`config.mk`:
```
export PLATFORM = ihp-sg13g2
export DESIGN_NAME = wb_gpio_irq_ctrl_flat
export DESIGN_NICKNAME = d
export VERILOG_FILES = /design/src/rtl/wb_gpio_irq_ctrl_if.sv /design/src/rtl/wb_gpio_irq_ctrl.sv /design/src/flat_wrapper.sv
export SDC_FILE = /design/constraint.sdc
export NUM_CORES = 1
export LEC_CHECK = 0
export ABC_CLOCK_PERIOD_IN_PS = 1800
export BUFFER_PORTS_ARGS = -buffer_cell sg13g2_buf_2
export CORE_UTILIZATION = 25
export CTS_CLUSTER_DIAMETER = 30
export CTS_CLUSTER_SIZE = 7
export DETAILED_ROUTE_END_ITERATION = 7
export GPL_TIMING_DRIVEN = 0
export SLEW_MARGIN = 30
export SYNTH_ARGS = -nofsm -noshare
export SYNTH_HDL_FRONTEND = slang
export SYNTH_SLANG_ARGS = --single-unit
```
`constraint.sdc`:
```
create_clock -name wb_clk_i -period 1.8 [get_ports wb_clk_i]
set_input_delay 0.36 -clock wb_clk_i [delete_from_list [all_inputs] [get_ports wb_clk_i]]
set_output_delay 0.36 -clock wb_clk_i [all_outputs]
set_load 0.02 [all_outputs]
```
`src/rtl/wb_gpio_irq_ctrl_if.sv`:
```
// ---------------------------------------------------------------------------------------------
// wb_gpio_irq_ctrl_if
//   Wishbone slave-side bus bundle for wb_gpio_irq_ctrl.
//   Signals (named from the slave's point of view):
//     wbs_cyc_i  bus cycle           wbs_stb_i  strobe
//     wbs_we_i   write enable        wbs_sel_i  byte selects [3:0]
//     wbs_adr_i  byte address [31:0] wbs_dat_i  write data [31:0]
//     wbs_ack_o  acknowledge         wbs_dat_o  read data [31:0]
//   Modports: master drives the request side, slave drives ack/read data.
// ---------------------------------------------------------------------------------------------
interface wb_gpio_irq_ctrl_if;
    logic        wbs_cyc_i;
    logic        wbs_stb_i;
    logic        wbs_we_i;
    logic [3:0]  wbs_sel_i;
    logic [31:0] wbs_adr_i;
    logic [31:0] wbs_dat_i;
    logic        wbs_ack_o;
    logic [31:0] wbs_dat_o;

    modport master (
        output wbs_cyc_i, wbs_stb_i, wbs_we_i, wbs_sel_i, wbs_adr_i, wbs_dat_i,
        input  wbs_ack_o, wbs_dat_o
    );

    modport slave (
        input  wbs_cyc_i, wbs_stb_i, wbs_we_i, wbs_sel_i, wbs_adr_i, wbs_dat_i,
        output wbs_ack_o, wbs_dat_o
    );
endinterface

```
`src/rtl/wb_gpio_irq_ctrl.sv`:
```
// ---------------------------------------------------------------------------------------------
// wb_gpio_irq_ctrl
//   Wishbone-slave GPIO controller with input synchronisers, per-pin rising/falling edge
//   interrupts (sticky, write-1-to-clear) and an aggregated interrupt line.
//   Ports:
//     wb_clk_i   sole clock
//     wb_rst_i   synchronous active-high reset
//     wbs        Wishbone slave bundle (cyc/stb/we/sel/adr/dat in, ack/dat out)
//     io_active  pad enable; when low pads are parked (out = 0, oeb = all 1s)
//     io_in      pad inputs [N_IO-1:0]
//     io_out     pad outputs [N_IO-1:0]
//     io_oeb     pad output enables, active low [N_IO-1:0]
//     irq        OR of the interrupt status bits
//   Register map (adr[7:3] = register, adr[2] = 32-bit word, adr[1:0] ignored):
//     0 OUT  1 OEB  2 IN (ro)  3 RISE_EN  4 FALL_EN  5 STATUS (w1c)  6 INFO (ro)
// ---------------------------------------------------------------------------------------------
module wb_gpio_irq_ctrl #(
    parameter int unsigned N_IO        = 38,
    parameter logic [31:0] BASE_ADDR   = 32'h3000_0000,
    parameter int unsigned SYNC_STAGES = 2
) (
    input  logic              wb_clk_i,
    input  logic              wb_rst_i,
    wb_gpio_irq_ctrl_if.slave wbs,
    input  logic              io_active,
    input  logic [N_IO-1:0]   io_in,
    output logic [N_IO-1:0]   io_out,
    output logic [N_IO-1:0]   io_oeb,
    output logic              irq
);

    localparam logic [4:0]  RegOut    = 5'd0;
    localparam logic [4:0]  RegOeb    = 5'd1;
    localparam logic [4:0]  RegIn     = 5'd2;
    localparam logic [4:0]  RegRiseEn = 5'd3;
    localparam logic [4:0]  RegFallEn = 5'd4;
    localparam logic [4:0]  RegStatus = 5'd5;
    localparam logic [4:0]  RegInfo   = 5'd6;

    localparam logic [7:0]  InfoNio   = 8'(N_IO);
    localparam logic [31:0] InfoLo    = {16'h6F10, 8'd0, InfoNio};
    localparam logic [31:0] InfoHi    = 32'(SYNC_STAGES);

    // Edge events are enabled once the synchroniser and prev flops hold real pin data.
    localparam logic [2:0]  ArmDone   = 3'(SYNC_STAGES + 1);

    // -----------------------------------------------------------------------------------------
    // State
    // -----------------------------------------------------------------------------------------
    logic [N_IO-1:0] r_out;
    logic [N_IO-1:0] r_oeb;
    logic [N_IO-1:0] r_rise_en;
    logic [N_IO-1:0] r_fall_en;
    logic [N_IO-1:0] r_status;
    logic [N_IO-1:0] r_sync [SYNC_STAGES];
    logic [N_IO-1:0] r_prev;
    logic [2:0]      r_arm;
    logic            r_ack;
    logic [31:0]     r_dat;

    // -----------------------------------------------------------------------------------------
    // Bus decode
    // -----------------------------------------------------------------------------------------
    logic            w_req;
    logic            w_commit;
    logic            w_wr;
    logic [4:0]      w_reg_idx;
    logic            w_hi;
    logic [31:0]     w_lane_mask;
    logic [63:0]     w_byte_mask;
    logic [63:0]     w_wdata64;
    logic [N_IO-1:0] w_mask_n;
    logic [N_IO-1:0] w_wdat_n;
    logic [N_IO-1:0] w_w1c;

    assign w_req     = wbs.wbs_cyc_i & wbs.wbs_stb_i
                     & (wbs.wbs_adr_i[31:8] == BASE_ADDR[31:8]);
    // A request is served on the edge that raises ack; the cycle with ack high is idle, so a
    // held strobe yields alternating ack cycles.
    assign w_commit  = w_req & ~r_ack;
    assign w_wr      = w_commit & wbs.wbs_we_i;
    assign w_reg_idx = wbs.wbs_adr_i[7:3];
    assign w_hi      = wbs.wbs_adr_i[2];

    always_comb begin
        w_lane_mask = '0;
        for (int k = 0; k < 4; k++) begin
            w_lane_mask[8*k +: 8] = {8{wbs.wbs_sel_i[k]}};
        end
    end

    assign w_byte_mask = w_hi ? {w_lane_mask, 32'd0} : {32'd0, w_lane_mask};
    assign w_wdata64   = {wbs.wbs_dat_i, wbs.wbs_dat_i};
    // Bits at or above N_IO fall off here, so they ignore writes.
    assign w_mask_n    = w_byte_mask[N_IO-1:0];
    assign w_wdat_n    = w_wdata64[N_IO-1:0];

    assign w_w1c = (w_wr && (w_reg_idx == RegStatus)) ? (w_wdat_n & w_mask_n) : '0;

    function automatic logic [N_IO-1:0] merge(input logic [N_IO-1:0] old,
                                              input logic [N_IO-1:0] mask,
                                              input logic [N_IO-1:0] data);
        return (old & ~mask) | (data & mask);
    endfunction

    function automatic logic [63:0] widen(input logic [N_IO-1:0] v);
        logic [63:0] r;
        r = '0;
        r[N_IO-1:0] = v;
        return r;
    endfunction

    // -----------------------------------------------------------------------------------------
    // Input synchroniser, edge detection
    // -----------------------------------------------------------------------------------------
    logic [N_IO-1:0] w_sync;
    logic            w_armed;
    logic [N_IO-1:0] w_rise;
    logic [N_IO-1:0] w_fall;

    assign w_sync  = r_sync[SYNC_STAGES-1];
    assign w_armed = (r_arm == ArmDone) & io_active;
    assign w_rise  = w_sync & ~r_prev & r_rise_en & {N_IO{w_armed}};
    assign w_fall  = ~w_sync & r_prev & r_fall_en & {N_IO{w_armed}};

    always_ff @(posedge wb_clk_i) begin
        if (wb_rst_i) begin
            for (int i = 0; i < int'(SYNC_STAGES); i++) begin
                r_sync[i] <= '0;
            end
            r_prev <= '0;
            r_arm  <= '0;
        end else begin
            r_sync[0] <= io_in;
            for (int i = 1; i < int'(SYNC_STAGES); i++) begin
                r_sync[i] <= r_sync[i-1];
            end
            r_prev <= w_sync;
            if (r_arm != ArmDone) begin
                r_arm <= r_arm + 3'd1;
            end
        end
    end

    // -----------------------------------------------------------------------------------------
    // Register file
    // -----------------------------------------------------------------------------------------
    always_ff @(posedge wb_clk_i) begin
        if (wb_rst_i) begin
            r_out     <= '0;
            r_oeb     <= '1;
            r_rise_en <= '0;
            r_fall_en <= '0;
        end else if (w_wr) begin
            case (w_reg_idx)
                RegOut:    r_out     <= merge(r_out, w_mask_n, w_wdat_n);
                RegOeb:    r_oeb     <= merge(r_oeb, w_mask_n, w_wdat_n);
                RegRiseEn: r_rise_en <= merge(r_rise_en, w_mask_n, w_wdat_n);
                RegFallEn: r_fall_en <= merge(r_fall_en, w_mask_n, w_wdat_n);
                default:   ;
            endcase
        end
    end

    // Event is OR-ed in after the clear, so a same-cycle event beats the W1C.
    always_ff @(posedge wb_clk_i) begin
        if (wb_rst_i) begin
            r_status <= '0;
        end else begin
            r_status <= (r_status & ~w_w1c) | w_rise | w_fall;
        end
    end

    // -----------------------------------------------------------------------------------------
    // Read path and acknowledge
    // -----------------------------------------------------------------------------------------
    logic [63:0] w_rd64;
    logic [31:0] w_rd32;

    always_comb begin
        w_rd64 = '0;
        case (w_reg_idx)
            RegOut:    w_rd64 = widen(r_out);
            RegOeb:    w_rd64 = widen(r_oeb);
            RegIn:     w_rd64 = widen(w_sync);
            RegRiseEn: w_rd64 = widen(r_rise_en);
            RegFallEn: w_rd64 = widen(r_fall_en);
            RegStatus: w_rd64 = widen(r_status);
            RegInfo:   w_rd64 = {InfoHi, InfoLo};
            default:   w_rd64 = '0;
        endcase
        w_rd32 = w_hi ? w_rd64[63:32] : w_rd64[31:0];
    end

    // Read data is only non-zero during the ack cycle.
    always_ff @(posedge wb_clk_i) begin
        if (wb_rst_i) begin
            r_ack <= 1'b0;
            r_dat <= '0;
        end else begin
            r_ack <= w_commit;
            r_dat <= (w_commit && !wbs.wbs_we_i) ? w_rd32 : 32'd0;
        end
    end

    assign wbs.wbs_ack_o = r_ack;
    assign wbs.wbs_dat_o = r_dat;

    // -----------------------------------------------------------------------------------------
    // Pad gating and interrupt
    // -----------------------------------------------------------------------------------------
    assign io_out = io_active ? r_out : '0;
    assign io_oeb = io_active ? r_oeb : '1;
    assign irq    = |r_status;

    logic w_unused_ok;
    assign w_unused_ok = ^{wbs.wbs_adr_i[1:0], w_byte_mask, w_wdata64};

endmodule

```
`src/flat_wrapper.sv`:
```
// flat-port wrapper written by rule: the top's interface ports become plain ports
module wb_gpio_irq_ctrl_flat 
#(
    parameter int unsigned N_IO        = 38,
    parameter logic [31:0] BASE_ADDR   = 32'h3000_0000,
    parameter int unsigned SYNC_STAGES = 2
)
  (wb_clk_i, wb_rst_i, io_active, io_in, io_out, io_oeb, irq, wbs_wbs_cyc_i, wbs_wbs_stb_i, wbs_wbs_we_i, wbs_wbs_sel_i, wbs_wbs_adr_i, wbs_wbs_dat_i, wbs_wbs_ack_o, wbs_wbs_dat_o);
  wb_gpio_irq_ctrl_if wbs_i ();
  input  logic wb_clk_i;
  input  logic wb_rst_i;
  input  logic io_active;
  input  logic [N_IO-1:0] io_in;
  output logic [N_IO-1:0] io_out;
  output logic [N_IO-1:0] io_oeb;
  output logic irq;
  input wire logic [$bits(wbs_i.wbs_cyc_i)-1:0] wbs_wbs_cyc_i;
  input wire logic [$bits(wbs_i.wbs_stb_i)-1:0] wbs_wbs_stb_i;
  input wire logic [$bits(wbs_i.wbs_we_i)-1:0] wbs_wbs_we_i;
  input wire logic [$bits(wbs_i.wbs_sel_i)-1:0] wbs_wbs_sel_i;
  input wire logic [$bits(wbs_i.wbs_adr_i)-1:0] wbs_wbs_adr_i;
  input wire logic [$bits(wbs_i.wbs_dat_i)-1:0] wbs_wbs_dat_i;
  output wire logic [$bits(wbs_i.wbs_ack_o)-1:0] wbs_wbs_ack_o;
  output wire logic [$bits(wbs_i.wbs_dat_o)-1:0] wbs_wbs_dat_o;
  assign wbs_i.wbs_cyc_i = wbs_wbs_cyc_i;
  assign wbs_i.wbs_stb_i = wbs_wbs_stb_i;
  assign wbs_i.wbs_we_i = wbs_wbs_we_i;
  assign wbs_i.wbs_sel_i = wbs_wbs_sel_i;
  assign wbs_i.wbs_adr_i = wbs_wbs_adr_i;
  assign wbs_i.wbs_dat_i = wbs_wbs_dat_i;
  assign wbs_wbs_ack_o = wbs_i.wbs_ack_o;
  assign wbs_wbs_dat_o = wbs_i.wbs_dat_o;
  wb_gpio_irq_ctrl #(.N_IO(N_IO), .BASE_ADDR(BASE_ADDR), .SYNC_STAGES(SYNC_STAGES)) u_core (.wb_clk_i(wb_clk_i), .wb_rst_i(wb_rst_i), .wbs(wbs_i), .io_active(io_active), .io_in(io_in), .io_out(io_out), .io_oeb(io_oeb), .irq(irq));
endmodule
```
Yosys cells after proc, flatten, opt, wreduce, memory -nomap -nowiden. Memory sizes are Yosys's and may differ from the RTL's. Index checks and enable logic that the tools add are counted.

Add/subtract/negate cells: 1. Eq/ne operators: 9. Multiplexer cells: 11. Bitwise operators: 31. Reduce and logical (&&, ||, !) cells: 10.

Operator list (number): AND 38 bit (12); one-hot mux 38 bit (7 select lines) (1); two-way mux 38 bit (6); bitwise OR 38 bit (6); NOT 38 bit (4); OR reduction 38 bit (1); two-way mux 32 bit (1); == test 24 x 22 -> 1 bit, second input constant (1); == test 5 x 3 -> 1 bit, second input constant (3); == test 5 x 2 -> 1 bit, second input constant (2); AND reduction 2 bit (4); AND 1 bit (5); == test 5 x 1 -> 1 bit, second input constant (1); zero test 5 bit (1); adder 3 x 1 -> 3 bit, second input constant (1); == test 3 x 2 -> 1 bit, second input constant (1); two-way mux 1 bit (3); != test 3 x 2 -> 1 bit, second input constant (1); logical AND 1 bit (2); NOT 1 bit (2); bitwise OR 1 bit (2); OR reduction 2 bit (1); zero test 1 bit (1).

Flip-flop bits (word level): 264. Memory bits (writable): 76. Bits of input ports: 112. Output and inout port bits: 110. Word-level logic and storage cells: 72. Memories: 1.

Memories: u_core.r_sync (depth 2, bits a word 38, read ports 2, clocked after memory_dff 0, wr ports 2, RTL line wb_gpio_irq_ctrl.sv:55) `logic [N_IO-1:0] r_sync [SYNC_STAGES];`.

Longest topological paths before layout.
Depth in word-level cells: 10. Depth in mapped cells: 10. Mapped depth without buffers: 5.

Worst setup path after synthesis. Ideal clock, no wire load.

Path kind: input to register. Start point: input wbs_wbs_adr_i[20]. End point: register u_core.r_dat[27] (netlist: u_core.wbs.wbs_dat_o[27]). Setup time: 0.123 ns. Data arrival time: 1.295 ns. Data required time: 1.677 ns. Path slack: 0.382 ns. Cell stages on the path: 9. Path buffers: 4. Path through: nor4_2 and4_1 buf_8 nand3_1 buf_2 or4_1 buf_4 buf_4 a21oi_1.

Word-level cells in the longest chain between the ends: 6.

RTL lines: start, declared (RTL line flat_wrapper.sv:21) `input wire logic [$bits(wbs_i.wbs_adr_i)-1:0] wbs_wbs_adr_i;`; == test 24 x 22 -> 1 bit (RTL line wb_gpio_irq_ctrl.sv:77) `& (wbs.wbs_adr_i[31:8] == BASE_ADDR[31:8]);`; AND 1 bit (RTL line wb_gpio_irq_ctrl.sv:77); AND 1 bit (RTL line wb_gpio_irq_ctrl.sv:80) `assign w_commit = w_req & ~r_ack;`; logical AND 1 bit (RTL line wb_gpio_irq_ctrl.sv:202) `r_dat <= (w_commit && !wbs.wbs_we_i) ? w_rd32 : 32'd0;`; NOT 1 bit (no source line); OR reduction 2 bit (no source line); end signal, assigned (RTL line wb_gpio_irq_ctrl.sv:202); end, declared (RTL line wb_gpio_irq_ctrl.sv:59) `logic [31:0] r_dat;`.

Every way passes these cells. A chain may end at the register's enable or synchronous reset.

Worst setup path in the final report.
Start point: register u_core.r_status[8]. End point: output irq.

Word-level cells in the longest chain between the ends: 1.

RTL lines: start, declared (RTL line wb_gpio_irq_ctrl.sv:54) `logic [N_IO-1:0] r_status;`; start signal, assigned (RTL line wb_gpio_irq_ctrl.sv:170) `r_status <= (r_status & ~w_w1c) | w_rise | w_fall;`; OR reduction 38 bit (RTL line wb_gpio_irq_ctrl.sv:214) `assign irq = |r_status;`; end, declared (RTL line flat_wrapper.sv:16) `output logic irq;`.

Every way passes these cells.

==> flow_metrics.py <==
metrics = {
    "run_status": {
        "outcome": "finished, violations left",
        "violations": "max-fanout violations, negative setup slack",
    },
    "worst_setup_path": {
        "slowest_delay_ns": 0.34,
        "slowest_stage": "nand4_1",
        "critPathLaunchType": "flop",
        "rr_endpoint": "u_core.wbs.wbs_dat_o[31]",
        "crit_end": "irq",
        "startpoint": "u_core.r_status[8]",
        "path_max_fanout": 3,
        "cpMostUsedCell": "nor4_2",
        "crit_required_ns": 1.44,
        "ff2ff_setup_slack_ns": 0.11,
        "r2r.worst_path.cells": 11,
        "critPathKind": "flop to output pin",
        "cp-end-kind": "output pin",
        "cp.arrival_ns": 1.47,
        "r2r-start": "u_core.wbs.wbs_ack_o",
        "path_cells": "nor4_2 > nand4_1 > nor4_2 > nand2b_1 > buf_4",
    },
    "run": {
        "drv_cap": 0,
    },
    "sta": {
        "drv_fanout": 1,
        "drv_slew": 0,
        "min_period_ns": 1.83,
        "slew_headroom_pct": 85.2,
        "hold_viol_final": 0,
        "setup_viol": 1,
        "rsz0062_at_grt": "true",
        "layout_setup_ws_ns": -0.0275,
        "fmax_mhz": 547,
        "tightest_slew_ns": 0.372,
        "fin_crit_sh_pct": 102,
        "fin_skew_ns": 0.0178,
    },
    "routing": {
        "dr.pass1.iters": 5,
        "ant_nets": 0,
        "avgViaCountPerCell": 5.94,
        "drc": 0,
        "vias": 14800,
        "drt_iter0_markers": 1041,
        "wirelength_um": 94900,
        "wl_per_cell_um": 38.0,
    },
    "floorplanning": {
        "die_x_um": 381,
        "nWellTaps": 0,
        "rows": 91,
        "die_h_um": 381,
        "die_area_um2": 146000,
        "start_util_pct": 25.2,
        "pin_count": 222,
        "core_region_area_um2": 119000,
    },
    "clock_tree": {
        "clk_latency_ns": 0.34,
        "cts_inserted_buffers": 124,
        "root_buffer": "buf_16",
        "cts_sinks": 340,
        "cts_hold_buf": 0,
        "ctsHtreeMaxLevel": 4,
        "clk_pin_slew_ns": 0.02,
        "cts_tree": "built",
        "clk_path_buf_depth": 3,
    },
    "finish": {
        "fin_nets": 2522,
        "final_common_cell": "tiehi",
        "drive_above_1_share_pct": 21.6,
        "syn_to_final_growth_pct": 40.9,
        "final_cell_mix": "tiehi (340), dfrbpq_1 (335), buf_2 (276)",
        "antenna_cells": 0,
        "fin_cells": 2496,
    },
    "global_route": {
        "grt_max_degree": 17,
        "grt_overflow_total": 0,
        "grt_pass1_wl_um": 130000,
        "antenna_found_initial": 0,
        "grt_pass1_vias": 14700,
        "grt.total_usage_pct": 8.31,
    },
    "power_and_ir_drop": {
        "ir_worst_vdd_mv": 12.0,
        "p_leak_nw": 5090,
        "p_total_w": 0.0261,
        "powerDensity_nw_per_um2": 618,
    },
    "worst_hold_path": {
        "min_path_type": "primary input to flop",
    },
    "yosys": {
        "synthCells": 1613,
        "ys_seq_area_share_pct": 55.5,
        "ys_ff_latch": 340,
        "yosys_warnings": 1,
        "avgSynthCellArea_um2": 18.6,
        "synth_top_flop_cell": "dfrbpq_1",
        "synth.cell_area_um2": 30000,
        "yosysUniqueCellTypes": 30,
    },
    "placement": {
        "place.gp.congestion": 0.500,
        "placed_cells": 2281,
        "port_buffers": 208,
        "hpwl_um": 75300,
    },
}
==> layout make-up <==
class / instances / area, um2
plain buffers: 152 / 1550
clock buffers: 148 / 6300
clock inverters: 64 / 450
fillers: 7582 / 76800
inverters: 4 / 21.8
multi-input cells: 1116 / 11900
flip-flops and latches: 340 / 16700
tie cells: 340 / 2470
repair buffers: 332 / 2950
==> metal layers <==
| metal | GRT usage, % | up-vias | routed length, um |
|---|---|---|---|
| Metal1 | - | 7307 | - |
| Metal2 | 18.9 | 6773 | 44000 |
| Metal3 | 14.2 | 715 | 44600 |
| Metal4 | 0.608 | 26 | 6080 |
| Metal5 | 0 | - | 169 |
==> Yosys cell counts, types with 23 or more instances <==
cell type	count	area, um2
buf_2	48	435
o21ai_1	125	1130
and2_1	182	1650
a22oi_1	50	542
buf_1	71	515
nor4_1	23	250
a21oi_1	71	644
nand4_1	56	610
nand2b_1	42	381
nand3_1	94	853
nand2_1	99	719
nor2b_1	134	1220
nand3b_1	43	546
dfrbpq_1	340	16700
a221oi_1	29	421
mux2_1	136	2470
==> cells by family (layout without fill, tap and decap cells) <==
logic type,count (synthesis),in the layout,synth area share (%)
and+or+nand+nor,705,705,21.9
DFF,340,340,55.5
AOI/OAI and AO/OA,275,275,9.14
buffers and inverters,156,700,5.17
muxes,136,136,8.22
other,1,340,0.0242
==> worst min path at each step <==
stage | end | slack [ns] | cells after the start | startpoint
after floorplan | u_core.r_sync[0][38] | 0.25 | 1 | u_core.r_sync[0][0]
after global placement | u_core.r_sync[0][39] | 0.25 | 1 | u_core.r_sync[0][1]
after detailed placement | u_core.r_sync[0][39] | 0.25 | 1 | u_core.r_sync[0][1]
after CTS | u_core.r_sync[0][31] | 0.09 | 2 | io_in[31]
after global routing | u_core.r_sync[0][25] | 0.10 | 2 | io_in[25]
final | u_core.r_sync[0][25] | 0.17 | 2 | io_in[25]
==> repair_timing <==
item,4_1_cts,5_1_grt
setup buffers,3,0
pin swaps,6,13
setup endpoints to repair,94,76
resized for setup,42,35
==> sequential cells by signal (all words and copies together), names as in the netlist <==
register / cells
u_core.r_rise_en: 38
u_core.wbs.wbs_ack_o: 1
u_core.r_sync: 76
u_core.r_oeb: 38
u_core.r_status: 38
u_core.wbs.wbs_dat_o: 32
u_core.r_prev: 38
u_core.r_out: 38
u_core.r_arm: 3
u_core.r_fall_en: 38
==> power by group <==
part           internal (W)  switching [W]  total (W)
combinational      0.000226       0.000455   0.000682
clock                0.0113        0.00387     0.0152
sequential           0.0102      0.0000398     0.0103
==> critical path: cells and delay by family (launching register included) <==
family	cells	cell delay [ns]
DFF	1	0.21
buffers and inverters	1	0.11
and+or+nand+nor	4	0.82
==> stage by stage <==
step                hold WS, ns  instance area [um2]  utilization, %  setup WS (ns)  setup TNS (ns)
floorplan                 0.246                32500               -          0.382               0
global placement          0.248                34400            28.9         -0.182           -3.50
detailed placement        0.248                35200            29.6         -0.727          -67.77
CTS                      0.0934                42200            35.4         -0.123          -0.123
global route              0.101                42300            35.5         -0.117          -0.117
finish                    0.175                42300            35.5        -0.0275         -0.0275
Note: power is estimated with default switching activity, not from simulation.
